$ cat src/rtl/store_fwd_ctrl_pkg.sv
// Shared types and constants for the store-data forwarding controller.
// The package fixes the register-address width for the stage-info struct.
package store_fwd_ctrl_pkg;

    localparam int REG_AW = 5;

    localparam logic [1:0] WD_SEL_REG2  = 2'b00;
    localparam logic [1:0] WD_SEL_MEMRD = 2'b01;
    localparam logic [1:0] WD_SEL_WB    = 2'b10;

    typedef struct packed {
        logic              valid;
        logic [REG_AW-1:0] dst;
        logic              regwrite;
        logic              memread;
        logic              is_store;
        logic [REG_AW-1:0] rt;
    } stage_info_t;

    // True when slot s will write register r, which must not be the hardwired zero register.
    function automatic logic produces(stage_info_t s, logic [REG_AW-1:0] r,
                                      logic [REG_AW-1:0] zeroReg);
        return s.valid & s.regwrite & (s.dst == r) & (r != zeroReg);
    endfunction

endpackage

$ cat src/rtl/store_fwd_ctrl_fwd_stage_reg.sv
// One shadow pipeline slot: loads new stage info each cycle, or becomes a bubble.
// A bubble clears the whole slot so stale fields never look like a producer.
module fwd_stage_reg
    import store_fwd_ctrl_pkg::*;
(
    input  logic        clk,
    input  logic        rst,
    input  logic        bubble_i,
    input  stage_info_t d_i,
    output stage_info_t q_o
);

    stage_info_t slot_q;

    always_ff @(posedge clk) begin
        if (rst || bubble_i) begin
            slot_q <= '0;
        end else begin
            slot_q <= d_i;
        end
    end

    assign q_o = slot_q;

endmodule

$ cat src/rtl/store_fwd_ctrl.sv
// Load-use hazard detection and store-data mux select for the EX stage.
// Tracks EX/MEM/WB destination info in a shadow pipeline beside the ID/EX register.
module store_fwd_ctrl
    import store_fwd_ctrl_pkg::stage_info_t;
    import store_fwd_ctrl_pkg::produces;
    import store_fwd_ctrl_pkg::WD_SEL_REG2;
    import store_fwd_ctrl_pkg::WD_SEL_MEMRD;
    import store_fwd_ctrl_pkg::WD_SEL_WB;
#(
    parameter int          REG_AW   = store_fwd_ctrl_pkg::REG_AW,
    parameter int unsigned ZERO_REG = 0
) (
    input  logic              clk,
    input  logic              rst,
    input  logic              id_valid,
    input  logic [REG_AW-1:0] id_rs,
    input  logic [REG_AW-1:0] id_rt,
    input  logic              id_use_rs,
    input  logic              id_use_rt,
    input  logic              id_is_store,
    input  logic [REG_AW-1:0] id_dst,
    input  logic              id_regwrite,
    input  logic              id_memread,
    input  logic              flush,
    output logic              stall,
    output logic [1:0]        writedata_sel,
    output logic              ex_store
);

    localparam logic [REG_AW-1:0] ZERO_ADDR = REG_AW'(ZERO_REG);

    stage_info_t ex_q;
    stage_info_t mem_q;
    stage_info_t wb_q;
    stage_info_t exIn_d;
    logic        exBubble;
    logic        hazardRs;
    logic        hazardRt;
    logic [1:0]  wdSel_d;
    logic [1:0]  wdSel_q;

    // Store data sourced from a load never stalls: only ALU operands are hazard-checked.
    always_comb begin
        hazardRs = id_use_rs & (id_rs == ex_q.dst);
        hazardRt = id_use_rt & (id_rt == ex_q.dst);
        stall    = ~rst & id_valid & ~flush & ex_q.valid & ex_q.memread &
                   (ex_q.dst != ZERO_ADDR) & (hazardRs | hazardRt);
        exBubble = flush | stall;
    end

    always_comb begin
        exIn_d          = '0;
        exIn_d.valid    = id_valid;
        exIn_d.dst      = id_dst;
        exIn_d.regwrite = id_regwrite;
        exIn_d.memread  = id_memread;
        exIn_d.is_store = id_is_store;
        exIn_d.rt       = id_rt;
    end

    // Current EX/MEM become MEM/WB when the store reaches EX; the younger EX producer wins.
    always_comb begin
        wdSel_d = WD_SEL_REG2;
        if (id_valid && !exBubble && id_is_store && (id_rt != ZERO_ADDR)) begin
            if (produces(ex_q, id_rt, ZERO_ADDR)) begin
                wdSel_d = ex_q.memread ? WD_SEL_MEMRD : WD_SEL_REG2;
            end else if (produces(mem_q, id_rt, ZERO_ADDR)) begin
                wdSel_d = WD_SEL_WB;
            end
        end
    end

    always_ff @(posedge clk) begin
        if (rst) begin
            wdSel_q <= WD_SEL_REG2;
        end else begin
            wdSel_q <= wdSel_d;
        end
    end

    fwd_stage_reg u_ex (
        .clk      (clk),
        .rst      (rst),
        .bubble_i (exBubble),
        .d_i      (exIn_d),
        .q_o      (ex_q)
    );

    fwd_stage_reg u_mem (
        .clk      (clk),
        .rst      (rst),
        .bubble_i (1'b0),
        .d_i      (ex_q),
        .q_o      (mem_q)
    );

    fwd_stage_reg u_wb (
        .clk      (clk),
        .rst      (rst),
        .bubble_i (1'b0),
        .d_i      (mem_q),
        .q_o      (wb_q)
    );

    assign writedata_sel = wdSel_q;
    assign ex_store      = ex_q.valid & ex_q.is_store;

endmodule

$ cat config.mk
export PLATFORM = ihp-sg13g2
export DESIGN_NAME = store_fwd_ctrl
export DESIGN_NICKNAME = d
export VERILOG_FILES = /design/src/rtl/store_fwd_ctrl_pkg.sv /design/src/rtl/store_fwd_ctrl_fwd_stage_reg.sv /design/src/rtl/store_fwd_ctrl.sv
export SDC_FILE = /design/constraint.sdc
export NUM_CORES = 1
export LEC_CHECK = 0
export BUFFER_PORTS_ARGS = -buffer_cell sg13g2_buf_2
export CAP_MARGIN = 20
export CORE_AREA = 25 25 91 94
export DETAILED_ROUTE_END_ITERATION = 8
export DIE_AREA = 0 0 116 119
export GPL_TIMING_DRIVEN = 1
export PLACE_DENSITY_LB_ADDON = 0.3
export SYNTH_ARGS = -nofsm -noshare
export SYNTH_HDL_FRONTEND = slang
export SYNTH_HIERARCHICAL = 1
export SYNTH_SLANG_ARGS = --single-unit
$ cat constraint.sdc
create_clock -name clk -period 1.2 [get_ports clk]
set_input_delay 0.06 -clock clk [delete_from_list [all_inputs] [get_ports clk]]
set_output_delay 0.06 -clock clk [all_outputs]
set_load 0.005 [all_outputs]
-- After elaboration in Yosys (flattened, before gate mapping)
Cells that the tools add are included.
- ROM bits: 0
- memories kept: 0
- memory bits (writable): 0
- register bits: 18
- latch bits: 0
- output and inout port bits: 4
- reductions and logical operators: 8
- shifts and indexed selects: 0
- $lt $le $gt $ge: 0
- bitwise logic cells: 20
- mux-type cells: 3
- divide/modulo/power cells: 0
- multipliers: 0
- add/sub/neg operators: 0
- eq/ne operators: 4
- operators by type and width (cell ; count):
    5-bit equality test ; 4
    1-bit bitwise AND ; 15
    5-bit nonzero test ; 2
    2-bit two-way mux ; 2
    1-bit logical AND ; 3
    1-bit NOT ; 3
    1-bit OR ; 2
    2-bit OR reduction ; 1
    1-bit zero test ; 1
    1-bit logical OR ; 1
    1-bit two-way mux ; 1

-- Depth between registers and ports, before layout
Gate-level depths: netlist of run 1.
- depth after elaboration: 14
- gate-level depth with buffers: 8
- depth with buffers taken out: 7

-- By module
The synthesis of run 1 kept the hierarchy.
- by module, submodules not included (module ; instances ; area an instance (um2) ; cells an instance ; sequential area each (um2)):
    fwd_stage_reg ; 2 ; 854.6 ; 31 ; 685.8
    store_fwd_ctrl ; 1 ; 593.3 ; 44 ; 98.0

-- Worst setup path before layout of run 1
OpenSTA, ideal clock, no wires.
- path kind: register to register
- start point: register u_ex.slot_q, in the netlist u_ex/q_o[12]
- end point: register u_ex/q_o[0] (netlist name)
- path slack: 134 ps
- data required time: 1083 ps
- library setup time: 117 ps
- cell stages (with the launch flop): 9
- buffers on the path: 1
- data arrival time: 950 ps
- clock period less this slack: 1066 ps
- cells stage by stage: dfrbpq_1 > xor2_1 > nor4_2 > nand3_1 > a21oi_2 > or2_1 > nor2_2 > buf_8 > and2_1
- RTL lines (element ; line ; source):
    start: declaration ; store_fwd_ctrl_fwd_stage_reg.sv:13 ; stage_info_t slot_q;
    start signal: assignment ; store_fwd_ctrl_fwd_stage_reg.sv:19 ; slot_q <= d_i;

-- Worst setup path in the final report of run 1
- start point: register u_ex.slot_q, in the netlist u_ex/q_o[12]
- end point: output port stall
- word-level cells in the longest chain between the ends: 4
- elaborated cells between the ends (all ways): 8
- RTL lines (element ; line ; source):
    5-bit equality test (on tied branches) ; store_fwd_ctrl.sv:44, store_fwd_ctrl.sv:45 ;
    1-bit bitwise AND (on tied branches) ; store_fwd_ctrl.sv:44, store_fwd_ctrl.sv:45 ;
    1-bit OR ; store_fwd_ctrl.sv:47 ; (ex_q.dst != ZERO_ADDR) & (hazardRs | hazardRt);
    1-bit bitwise AND (*) ; store_fwd_ctrl.sv:47 ;
    end: declaration ; store_fwd_ctrl.sv:25 ; output logic stall,
Every way passes the cells marked *; elsewhere a longest branch is shown, timed or not.

==> impl_results.md, run 1 <==
- Final Hold Viols: 0
- Cells along the critical path: xor2_1 -> nor4_2 -> nand3_1 -> a21oi_2 -> buf_2 -> buf_2
- Worst setup SP type: flip-flop
- Detailed-routed wire length on Metal3: 1390 µm
- Leakage: about 140 nW
- Core area: 4190 µm²
- Area Overhead vs Synth: 29.8%
- Power per cell area: roughly 550 nW/µm²
- Commonest cells after routing, fill and taps aside: buf_2, tiehi, and2_1, dfrbpq_1, xor2_1
- Pin count of the biggest net entering global routing: 9
- Top-level port count: 28
- Num rows: 17
- Required @ worst endpoint: ~1.1 ns
- Die ar.: about 14000 µm²
- Most frequent standard cell in the layout excluding fill and tap cells: buf_2
- Via count: between 600 and 700
- Setup repair after global routing missed its margin: true
- Critical path's slowest cell: dfrbpq_2
- Layer with the highest usage after global routing: Metal2
- Path category of the worst min-delay check: in -> reg
- Metal4 wire length: 31 µm
- Via count of the first global-routing pass: between 700 and 800
- Wire length the detailed router placed on Metal2: approximately 1500 µm
- DR iter-0 viols: 28
- Number of I/O port buffers: 27
- Least-Margin Pin Slew: ~0.22 ns
- Number of H-tree levels: 2
- Initial antenna violation count: 0
- Crit-path leading delay family: simple AND/OR/NAND/NOR gates
- Wire length per cell after detailed routing: 21.5 µm
- Layout Utilization: 0.497
- Clock slew at the register clock pins of the worst setup and hold paths: ~0.050 ns
- Final critical path time including I/O delays and setup: about 1.1 ns
- Metal2 GRT Util: 0.0700
- Status: complete, no violations
- Detail-routed via count per cell: between 4 and 5
- Max_slew headroom: 0.911
- Startpoint of the most critical register-to-register path: u_ex/q_o[12]$_SDFF_PP0_
- Cell area after synthesis: approximately 1600 µm²
- Wire length of the first global-routing pass: between 4000 and 5000 µm
- Layout cell share with drive strength beyond 1: 0.331
- Peak ir drop on the vdd network: ~8300 µV
- Setup-violating endpoint count in the final report: 0
- Tapcells: 0
- Period utilisation layout: 0.923
- Total number of clock tree sinks: 18
- Total grt overflow: 0
- Global router's overall resource usage: 0.0314
- Critical path launch point: u_ex/q_o[12]$_SDFF_PP0_
- Number of max-fanout violations in the final report: 0
- Crit path kind: reg -> out
- Hold Crit Start: id_dst[3]
- Slew Viols, Final: 0
- Global-route track usage on Metal4: 0
- Critical path buffers and inverters: 2
- Root Buffer Master: buf_2
- Net count of the finished layout: 160
- Synthesized instance count: 82
- PnR worst setup slack: 0.0927 ns
- Total power of the final layout: 1.14 mW
- Endpoint type of the worst setup path: primary output
- Clock latency at the later pin of the worst-skew pair: roughly 0.18 ns
- Die Width: about 120 µm
- Highest clock rate: ~900 MHz
- Detailed placer's ending HPWL: about 2400 µm
- Worst-case clock skew: between 0.004 and 0.005 ns
- RD Place Congestion: between 0.5 and 0.6
- Clock tree from TritonCTS: done
- Worst Setup Slack post-DPL: 0.0602 ns
- Number of iterations in the first detailed-routing pass: 4
- Antenna diode count: 0
- Number of warning messages in the yosys log: 5
- Initial cell density of the core: 0.383
- Post-synthesis area per instance: 19.6 µm²
- Number of buffers inserted during clock tree synthesis: 5
- Metal3 layer usage reported by global route: 0.0569
- Die boundary height: approximately 120 µm
- Post-DRT Antenna Nets: 0
- Max Cap Violations: 0
- Number of post-CTS setup repair buffers: 0
- Maximum fanout along the worst path: 4
- CP Data Arrival Time: between 1 and 1.5 ns
- Total Routed Length: approximately 3000 µm
- Most used cell along the critical path: buf_2
- Count of unresolved DRC violations after routing: 0
- Peak per-stage delay on the critical path: 0.21 ns
- CTS Buffer Depth: 2
sequential cells by signal, summed over array words and instances, names as in the netlist:
| register | flops |
|---|---|
| u_ex/q_o | 9 |
| u_mem/q_o | 7 |
| writedata_sel | 2 |
path summary, 6_finish.rpt:
| path | end | depth (start not counted) | slack [ns] |
|---|---|---|---|
| worst min-delay path | u_ex/q_o[11]$_SDFF_PP0_ | 2 | 0.02 |
| worst max register to register | u_ex/q_o[12]$_SDFF_PP0_ | 8 | 0.11 |
| worst max-delay path | stall | 6 | 0.09 |
| worst min register to register | u_mem/q_o[7]$_SDFF_PP0_ | 1 | 0.28 |
report_power, final:
part | internal, mW | switching (mW)
clock network | 0.0876 | 0.123
logic | 0.0544 | 0.0423
registers | 0.827 | 0.00744
per-stage QoR:
stage | instances | instance area (µm²) | TNS (ns) | hold slack [ns]
floorplan | 97 | 1710 | 0 | 0.147
global route | 136 | 2080 | -0.0232 | 0.000462
global placement | 124 | 1930 | 0 | 0.211
CTS | 131 | 1980 | 0 | 0.00516
detailed placement | 124 | 1930 | 0 | 0.211
finish | 136 | 2080 | 0 | 0.0217
what timing repair did:
| item | in CTS | in global routing |
|---|---|---|
| endpoints found under the hold margin | 0 | 5 |
| hold buffers | 0 | 5 |
| gates resized for setup | 0 | 7 |
| setup endpoints to repair | 0 | 9 |
layer usage:
metal,vias up,share of wire
Metal5,-,0
Metal4,0,0.011
Metal3,7,0.48
Metal2,256,0.51
Metal1,368,-
worst register-to-register path: cells and delay by family (launching register included):
| kind | cells | stage delay (ns) |
|---|---|---|
| AOI/OAI and AO/OA | 1 | 0.10 |
| buffers and inverters | 1 | 0.09 |
| DFF | 1 | 0.21 |
| xor gates and xnor gates | 1 | 0.12 |
| and+or+nand+nor | 5 | 0.49 |
cell type report:
type	count	area [µm²]
fillers	245	2110
flip-flops and latches	18	889
multi-input cells	57	646
clock inverters	2	10.9
repair buffers	34	350
clock buffers	5	45.4
tie cells	19	138
inverters	1	5.44
(Power assumes the default switching activity.)
==> run 2, diff against run 1 <==
--- a/config.mk
+++ b/config.mk
@@ -8,7 +8,7 @@
 export BUFFER_PORTS_ARGS = -buffer_cell sg13g2_buf_2
 export CAP_MARGIN = 20
-export CORE_AREA = 25 25 91 94
+export CORE_AREA = 25 25 94 97
 export DETAILED_ROUTE_END_ITERATION = 8
-export DIE_AREA = 0 0 116 119
+export DIE_AREA = 0 0 119 122
 export GPL_TIMING_DRIVEN = 1
 export PLACE_DENSITY_LB_ADDON = 0.3
==> constraint.sdc (replaced) <==
create_clock -name clk -period 0.93 [get_ports clk]
set_input_delay 0.2325 -clock clk [delete_from_list [all_inputs] [get_ports clk]]
set_output_delay 0.2325 -clock clk [all_outputs]
set_load 0.005 [all_outputs]
==> impl_results.md, run 2 (synthesis gave the netlist of run 1 again) <==
- Die Width: 119 µm (was 116 µm)
- Wire length of the first global-routing pass: 4820 µm (was 4440 µm)
- Detailed-routed wire length on Metal3: 1160 µm (was 1390 µm)
- Metal2 GRT Util: 0.0945 (was 0.0700)
- Final critical path time including I/O delays and setup: around 1.3 ns
- CP Data Arrival Time: 1.03 ns (was 1.05 ns)
- Global router's overall resource usage: 0.0327 (was 0.0314)
- Antenna diode count: 0 (unchanged)
- Number of iterations in the first detailed-routing pass: 4 (unchanged)
- Register-to-register setup slack: -0.16 ns (was 0.11 ns)
- Status: finished with violations (was complete, no violations)
- Via count of the first global-routing pass: 720 (was 708)
- Crit path kind: reg -> out (unchanged)
- Tapcells: 0 (unchanged)
- Commonest cells after routing, fill and taps aside: buf_2, buf_1, tiehi, and2_1, dfrbpq_1 (was buf_2, tiehi, and2_1, dfrbpq_1, xor2_1)
- Metal4 wire length: 44 µm (was 31 µm)
- Reg area: 889 µm² (unchanged)
- Total Routed Length: 3120 µm (was 2920 µm)
- Max Cap Violations: 0 (unchanged)
- Clock tree from TritonCTS: done (unchanged)
- Total grt overflow: 0 (unchanged)
- Worst Setup Slack post-DPL: -0.245 ns (was 0.0602 ns)
- Core area: 4640 µm² (was 4190 µm²)
- Setup repair after global routing missed its margin: true (unchanged)
- Detail-routed via count per cell: 4.34 (was 4.64)
- Initial antenna violation count: 0 (unchanged)
- Die boundary height: 122 µm (was 119 µm)
- Wire length per cell after detailed routing: 20.3 µm (was 21.5 µm)
- Wire length the detailed router placed on Metal2: 1920 µm (was 1490 µm)
- Number of I/O port buffers: 27 (unchanged)
- Number of max-fanout violations in the final report: 0 (unchanged)
- Required @ worst endpoint: 0.70 ns (was 1.14 ns)
- Metal3 layer usage reported by global route: 0.0431 (was 0.0569)
- Area used by multi-input combinational logic: 664 µm² (was 646 µm²)
- Total number of clock tree sinks: 18 (unchanged)
- CTS Buffer Depth: 2 (unchanged)
- Setup-violating endpoint count in the final report: 12 (was 0)
- Detailed placer's ending HPWL: 2670 µm (was 2410 µm)
- Worst setup SP type: flip-flop (unchanged)
- Least-Margin Pin Slew: 0.180 ns (was 0.222 ns)
- Slew Viols, Final: 0 (unchanged)
- Path depth of the worst reg2reg path: 9 (was 8)
- Count of fill cells added during filler insertion: 289 (was 245)
- Worst flop-to-flop path endpoint: u_ex/q_o[13]$_SDFF_PP0_ (was u_ex/q_o[12]$_SDFF_PP0_)
- Max reg flops: 9 (unchanged)
- Peak ir drop on the vdd network: 7630 µV (was 8320 µV)
- Endpoint type of the worst setup path: primary output (unchanged)
- Max_slew headroom: 0.928 (was 0.911)
- Via count: 669 (was 631)
- Clock slew at the register clock pins of the worst setup and hold paths: 0.06 ns (was 0.05 ns)
- Net count of the finished layout: 178 (was 160)
- Area Overhead vs Synth: 37.9% (was 29.8%)
- Leakage: 159 nW (was 143 nW)
- Placed Cells incl. Taps: 139 (was 124)
- Pin count of the biggest net entering global routing: 9 (unchanged)
- Post-DRT Antenna Nets: 0 (unchanged)
- RD Place Congestion: 0.508 (was 0.515)
- Hold Crit Start: id_dst[1] (was id_dst[3])
- DR iter-0 viols: 57 (was 28)
- Layout cell share with drive strength beyond 1: 0.305 (was 0.331)
- Die ar.: 14500 µm² (was 13800 µm²)
- Sum of negative setup slack: -1.96 ns (was 0 ns)
- Worst hold endpoint: u_ex/q_o[9]$_SDFF_PP0_ (was u_ex/q_o[11]$_SDFF_PP0_)
- Top-level port count: 28 (unchanged)
- Final Hold Viols: 0 (unchanged)
- Clock latency at the later pin of the worst-skew pair: 0.19 ns (was 0.18 ns)
- Most frequent standard cell in the layout excluding fill and tap cells: buf_2 (unchanged)
- Num rows: 18 (was 17)
- Layer with the highest usage after global routing: Metal2 (unchanged)
- Startpoint of the most critical register-to-register path: u_ex/q_o[9]$_SDFF_PP0_ (was u_ex/q_o[12]$_SDFF_PP0_)
- Non-Filler Instances: 154 (was 136)
- Number of H-tree levels: 2 (unchanged)
- Path category of the worst min-delay check: in -> reg (unchanged)
- Power per cell area: 671 nW/µm² (was 547 nW/µm²)
- Post-CTS Hold Fix Bufs: 0 (unchanged)
- Global-route track usage on Metal4: 0.000335 (was 0)
- Hold slack: 0.191 ns (was 0.0217 ns)
- Initial cell density of the core: 0.346 (was 0.383)
- Highest clock rate: approximately 790 MHz
- Number of buffers inserted during clock tree synthesis: 5 (unchanged)
- Count of unresolved DRC violations after routing: 0 (unchanged)
- PnR worst setup slack: -0.328 ns (was 0.0927 ns)
- Violated checks: setup timing
- Period utilisation layout: 1.35
- Depth of the worst hold-timing path: 2 (unchanged)
- Maximum fanout along the worst path: 4 (unchanged)
- Worst-case clock skew: 0.00758 ns (was 0.00499 ns)
- Root Buffer Master: buf_2 (unchanged)
[run 2: stage by stage]
stage                      util  cell area, µm²  power (mW)
after CTS                 0.461            2140        1.50
after global routing      0.477            2210        1.55
after detailed placement  0.442            2050        1.21
final                     0.477            2210        1.49
after floorplan               -            1710        1.15
after global placement    0.442            2050        1.21
[run 2: metal layers]
metal	vias up	part of all wire
Metal1	407	-
Metal3	8	0.37
Metal2	254	0.61
Metal5	-	0
Metal4	0	0.014
[run 2: worst max path at each step]
stage / to / cells after the start / slack (ns) / startpoint
after floorplan: u_ex/q_o[11]$_SDFF_PP0_ / 8 / -0.13 / id_rs[1]
after global placement: stall / 7 / -0.24 / id_rt[3]
after detailed placement: stall / 7 / -0.24 / id_rt[3]
after CTS: stall / 6 / -0.35 / u_ex/q_o[8]$_SDFF_PP0_
after global routing: stall / 6 / -0.46 / u_ex/q_o[9]$_SDFF_PP0_
final: stall / 6 / -0.33 / u_ex/q_o[9]$_SDFF_PP0_
[run 2: worst max-delay path, stage by stage, from the launching register on]
cell,delay [ns]
dfrbpq_2,0.22
xor2_1,0.11
nor4_2,0.14
nand3_1,0.11
a21oi_2,0.09
buf_2,0.09
buf_2,0.07
[run 2: final cells by class]
cell class	count	share of cell area
clock buffer	5	0.0205
tie	19	0.0623
clock inverter	2	0.00492
timing repair buffer	52	0.208
sequential	18	0.402
inverter	1	0.00246
multi-input combinational	57	0.300
[run 2: repair_timing]
item                       4_1_cts  5_1_grt
pin swaps                        3       15
cloned                           0        0
setup buffers                    3        5
gates resized for setup          5        4
setup endpoints to repair       12       12
[run 2: report_power, final]
group	switching (mW)	internal, mW
combinational	0.0589	0.0728
clock	0.165	0.113
sequential	0.00889	1.07
==> run 3, diff against run 2 <==
Settings changed: CORE_AREA 25 25 94 97 to 25 25 88 91, DIE_AREA 0 0 119 122 to 0 0 113 116, SYNTH_HIERARCHICAL 1 to not set.
==> impl_results.md, run 3 <==
- Detailed placer's ending HPWL: 2640 µm (was 2670 µm)
- Number of H-tree levels: 2 (unchanged)
- Path category of the worst min-delay check: in -> reg (unchanged)
- Total Routed Length: 3220 µm (was 3120 µm)
- Pin count of the biggest net entering global routing: 9 (unchanged)
- Detail-routed via count per cell: 4.36 (was 4.34)
- Register-to-register setup slack: -0.21 ns (was -0.16 ns)
- CTS Buffer Depth: 2 (unchanged)
- Ranking of synthesized cells by instance count: dfrbpq_1, inv_1, xor2_1
- Required @ worst endpoint: 0.70 ns (about the same)
- Max reg flops: 9 (unchanged)
- Area share of the largest cell type after synthesis: 0.554
- Via count of the first global-routing pass: 757 (was 720)
- Least-Margin Pin Slew: 0.189 ns (was 0.180 ns)
- Count of fill cells added during filler insertion: 237 (was 289)
- Root Buffer Master: buf_2 (unchanged)
- Unique masters post-synth: 23
- Power per cell area: 666 nW/µm² (was 671 nW/µm²)
- Cell area after synthesis: 1590 µm² (was 1610 µm²)
- Die ar.: 13100 µm² (was 14500 µm²)
- RD Place Congestion: 0.515 (was 0.508)
- Status: finished with violations (unchanged)
- Top-level port count: 28 (unchanged)
- Main synth FF type: dfrbpq_1
- Peak per-stage delay on the critical path: 0.21 ns (was 0.22 ns)
- Maximum fanout along the worst path: 3 (was 4)
- Leading cell types by total area after synthesis: dfrbpq_1, xor2_1, nor2_2
- Number of iterations in the first detailed-routing pass: 3 (was 4)
- Via count: 707 (was 669)
- Hold Crit Start: id_dst[4] (was id_dst[1])
- Core area: 4010 µm² (was 4640 µm²)
- Global router's overall resource usage: 0.0369 (was 0.0327)
- Area Overhead vs Synth: 41.9% (was 37.9%)
- Number of buffers inserted during clock tree synthesis: 5 (unchanged)
- Worst-case clock skew: 0.00452 ns (was 0.00758 ns)
- Tapcells: 0 (unchanged)
- Max Cap Violations: 0 (unchanged)
- Fraction of the yosys area taken by sequential cells: 0.554
- Total grt overflow: 0 (unchanged)
- Reg area: 891 µm² (was 889 µm²)
- Initial antenna violation count: 0 (unchanged)
- CP Data Arrival Time: 1.01 ns (was 1.03 ns)
- Endpoint type of the worst setup path: primary output (unchanged)
- Leakage: 117 nW (was 159 nW)
- Worst hold endpoint: u_ex.q_o[12]$_SDFF_PP0_ (was u_ex/q_o[9]$_SDFF_PP0_)
- Number of I/O port buffers: 27 (unchanged)
- Setup-violating endpoint count in the final report: 12 (unchanged)
- Commonest cells after routing, fill and taps aside: buf_2, buf_1, tiehi, dfrbpq_1, inv_1 (was buf_2, buf_1, tiehi, and2_1, dfrbpq_1)
- Setup repair after global routing missed its margin: true (unchanged)
- Most used standard cell by instance count after synthesis: dfrbpq_1
- Antenna diode count: 0 (unchanged)
- Period utilisation layout: 1.34 (was 1.35)
- Initial cell density of the core: 0.397 (was 0.346)
- Die Width: 113 µm (was 119 µm)
- Clock latency at the later pin of the worst-skew pair: 0.19 ns (about the same)
- Post-DRT Antenna Nets: 0 (unchanged)
- Final design instance area without fill: 2260 µm² (was 2210 µm²)
- Sum of negative setup slack: -2.17 ns (was -1.96 ns)
- Worst flop-to-flop path endpoint: u_ex.q_o[9]$_SDFF_PP0_ (was u_ex/q_o[13]$_SDFF_PP0_)
- PnR worst setup slack: -0.316 ns (was -0.328 ns)
- Highest clock rate: 802 MHz (was 795 MHz)
- Net count of the finished layout: 186 (was 178)
- Clock slew at the register clock pins of the worst setup and hold paths: 0.05 ns (was 0.06 ns)
- Num rows: 17 (was 18)
- Clock tree from TritonCTS: done (unchanged)
- Final Hold Viols: 0 (unchanged)
- Layout cell share with drive strength beyond 1: 0.352 (was 0.305)
- Post-CTS Hold Fix Bufs: 0 (unchanged)
- Die boundary height: 116 µm (was 122 µm)
- Slew Viols, Final: 0 (unchanged)
- Hold slack: 0.192 ns (was 0.191 ns)
- Register bit total from synthesis: 18
- DR iter-0 viols: 67 (was 57)
- Wire length of the first global-routing pass: 5000 µm (was 4820 µm)
- Critical path launch point: u_ex.q_o[10]$_SDFF_PP0_ (was u_ex/q_o[9]$_SDFF_PP0_)
- Number of warning messages in the yosys log: 1 (was 5)
- Area leader, netlist: dfrbpq_1
- Violated checks: setup timing (unchanged)
- Peak ir drop on the vdd network: 3350 µV (was 7630 µV)
- Wire length per cell after detailed routing: 19.9 µm (was 20.3 µm)
- Total number of clock tree sinks: 18 (unchanged)
- Crit path kind: reg -> out (unchanged)
- Critical path's slowest cell: dfrbpq_2 (unchanged)
- Post-synthesis area per instance: 18.5 µm² (was 19.6 µm²)
- Startpoint of the most critical register-to-register path: u_ex.q_o[10]$_SDFF_PP0_ (was u_ex/q_o[9]$_SDFF_PP0_)
- Area used by multi-input combinational logic: 671 µm² (was 664 µm²)
- Number of max-fanout violations in the final report: 0 (unchanged)
- Count of unresolved DRC violations after routing: 0 (unchanged)
- Final critical path time including I/O delays and setup: 1.25 ns (was 1.26 ns)
- Cells along the critical path: xor2_1 -> nor4_2 -> a22oi_1 -> nor2_2 -> buf_2 (was xor2_1 -> nor4_2 -> nand3_1 -> a21oi_2 -> buf_2 -> buf_2)
- Most frequent standard cell in the layout excluding fill and tap cells: buf_2 (unchanged)
- Max_slew headroom: 0.924 (was 0.928)
- Path depth of the worst reg2reg path: 7 (was 9)
- Synthesized instance count: 86 (was 82)
- Area after DPL: 2100 µm² (was 2050 µm²)
- Worst setup SP type: flip-flop (unchanged)
- Depth of the worst hold-timing path: 3 (was 2)
## run 3: worst max-delay path by stage
| stage | end | cells after the start |
|---|---|---|
| floorplan | u_ex.q_o[10]$_SDFF_PP0_ | 6 |
| global placement | stall | 6 |
| detailed placement | stall | 6 |
| CTS | stall | 5 |
| global route | stall | 5 |
| finish | stall | 5 |
## run 3: worst max-delay path: cells and delay by family (launching register included)
| family | cells | cell delay [ns] |
|---|---|---|
| AOI/OAI and AO/OA | 1 | 0.14 |
| DFF | 1 | 0.21 |
| xor gates and xnor gates | 1 | 0.11 |
| buffers and inverters | 1 | 0.09 |
| and+or+nand+nor | 2 | 0.27 |
## run 3: cell type report
type,instances,area share
flip-flops and latches,18,0.394
multi-input cells,56,0.297
repair buffers,53,0.202
tie cells,18,0.0578
inverters,10,0.0241
clock buffers,5,0.0201
clock inverters,2,0.00482
## run 3: through the flow
step	cells	utilization	setup slack, ns	total power [mW]
floorplan	103	-	-0.000681	1.16
global placement	148	0.524	-0.161	1.23
detailed placement	148	0.524	-0.184	1.23
CTS	161	0.560	-0.317	1.51
global route	162	0.564	-0.395	1.56
finish	162	0.564	-0.316	1.50
## run 3: logic make-up (layout without fill, tap and decap cells)
family | after synthesis | count (layout) | share of synthesized area
buf+inv | 11 | 70 | 0.0433
compound gates | 3 | 3 | 0.0182
other cells | 1 | 18 | 0.00456
xor+xnor | 15 | 15 | 0.137
flops | 18 | 18 | 0.554
simple gates | 38 | 38 | 0.244
## run 3: metal layers
metal / vias to the layer above / wire length, µm / global-route usage
Metal1: 424 / - / -
Metal2: 277 / 1880 / 0.0977
Metal3: 6 / 1300 / 0.0540
Metal4: 0 / 36 / 0
Metal5: - / 0 / 0
## run 3: repair_timing
item | 4_1_cts | 5_1_grt
resized for setup | 10 | 3
endpoints found under the setup margin | 12 | 12
pin swaps | 10 | 8
setup buffers | 9 | 6
## run 3: where the power goes
group	switching (mW)	internal [mW]
Clock	0.163	0.113
Combinational	0.0703	0.0791
Sequential	0.00880	1.07
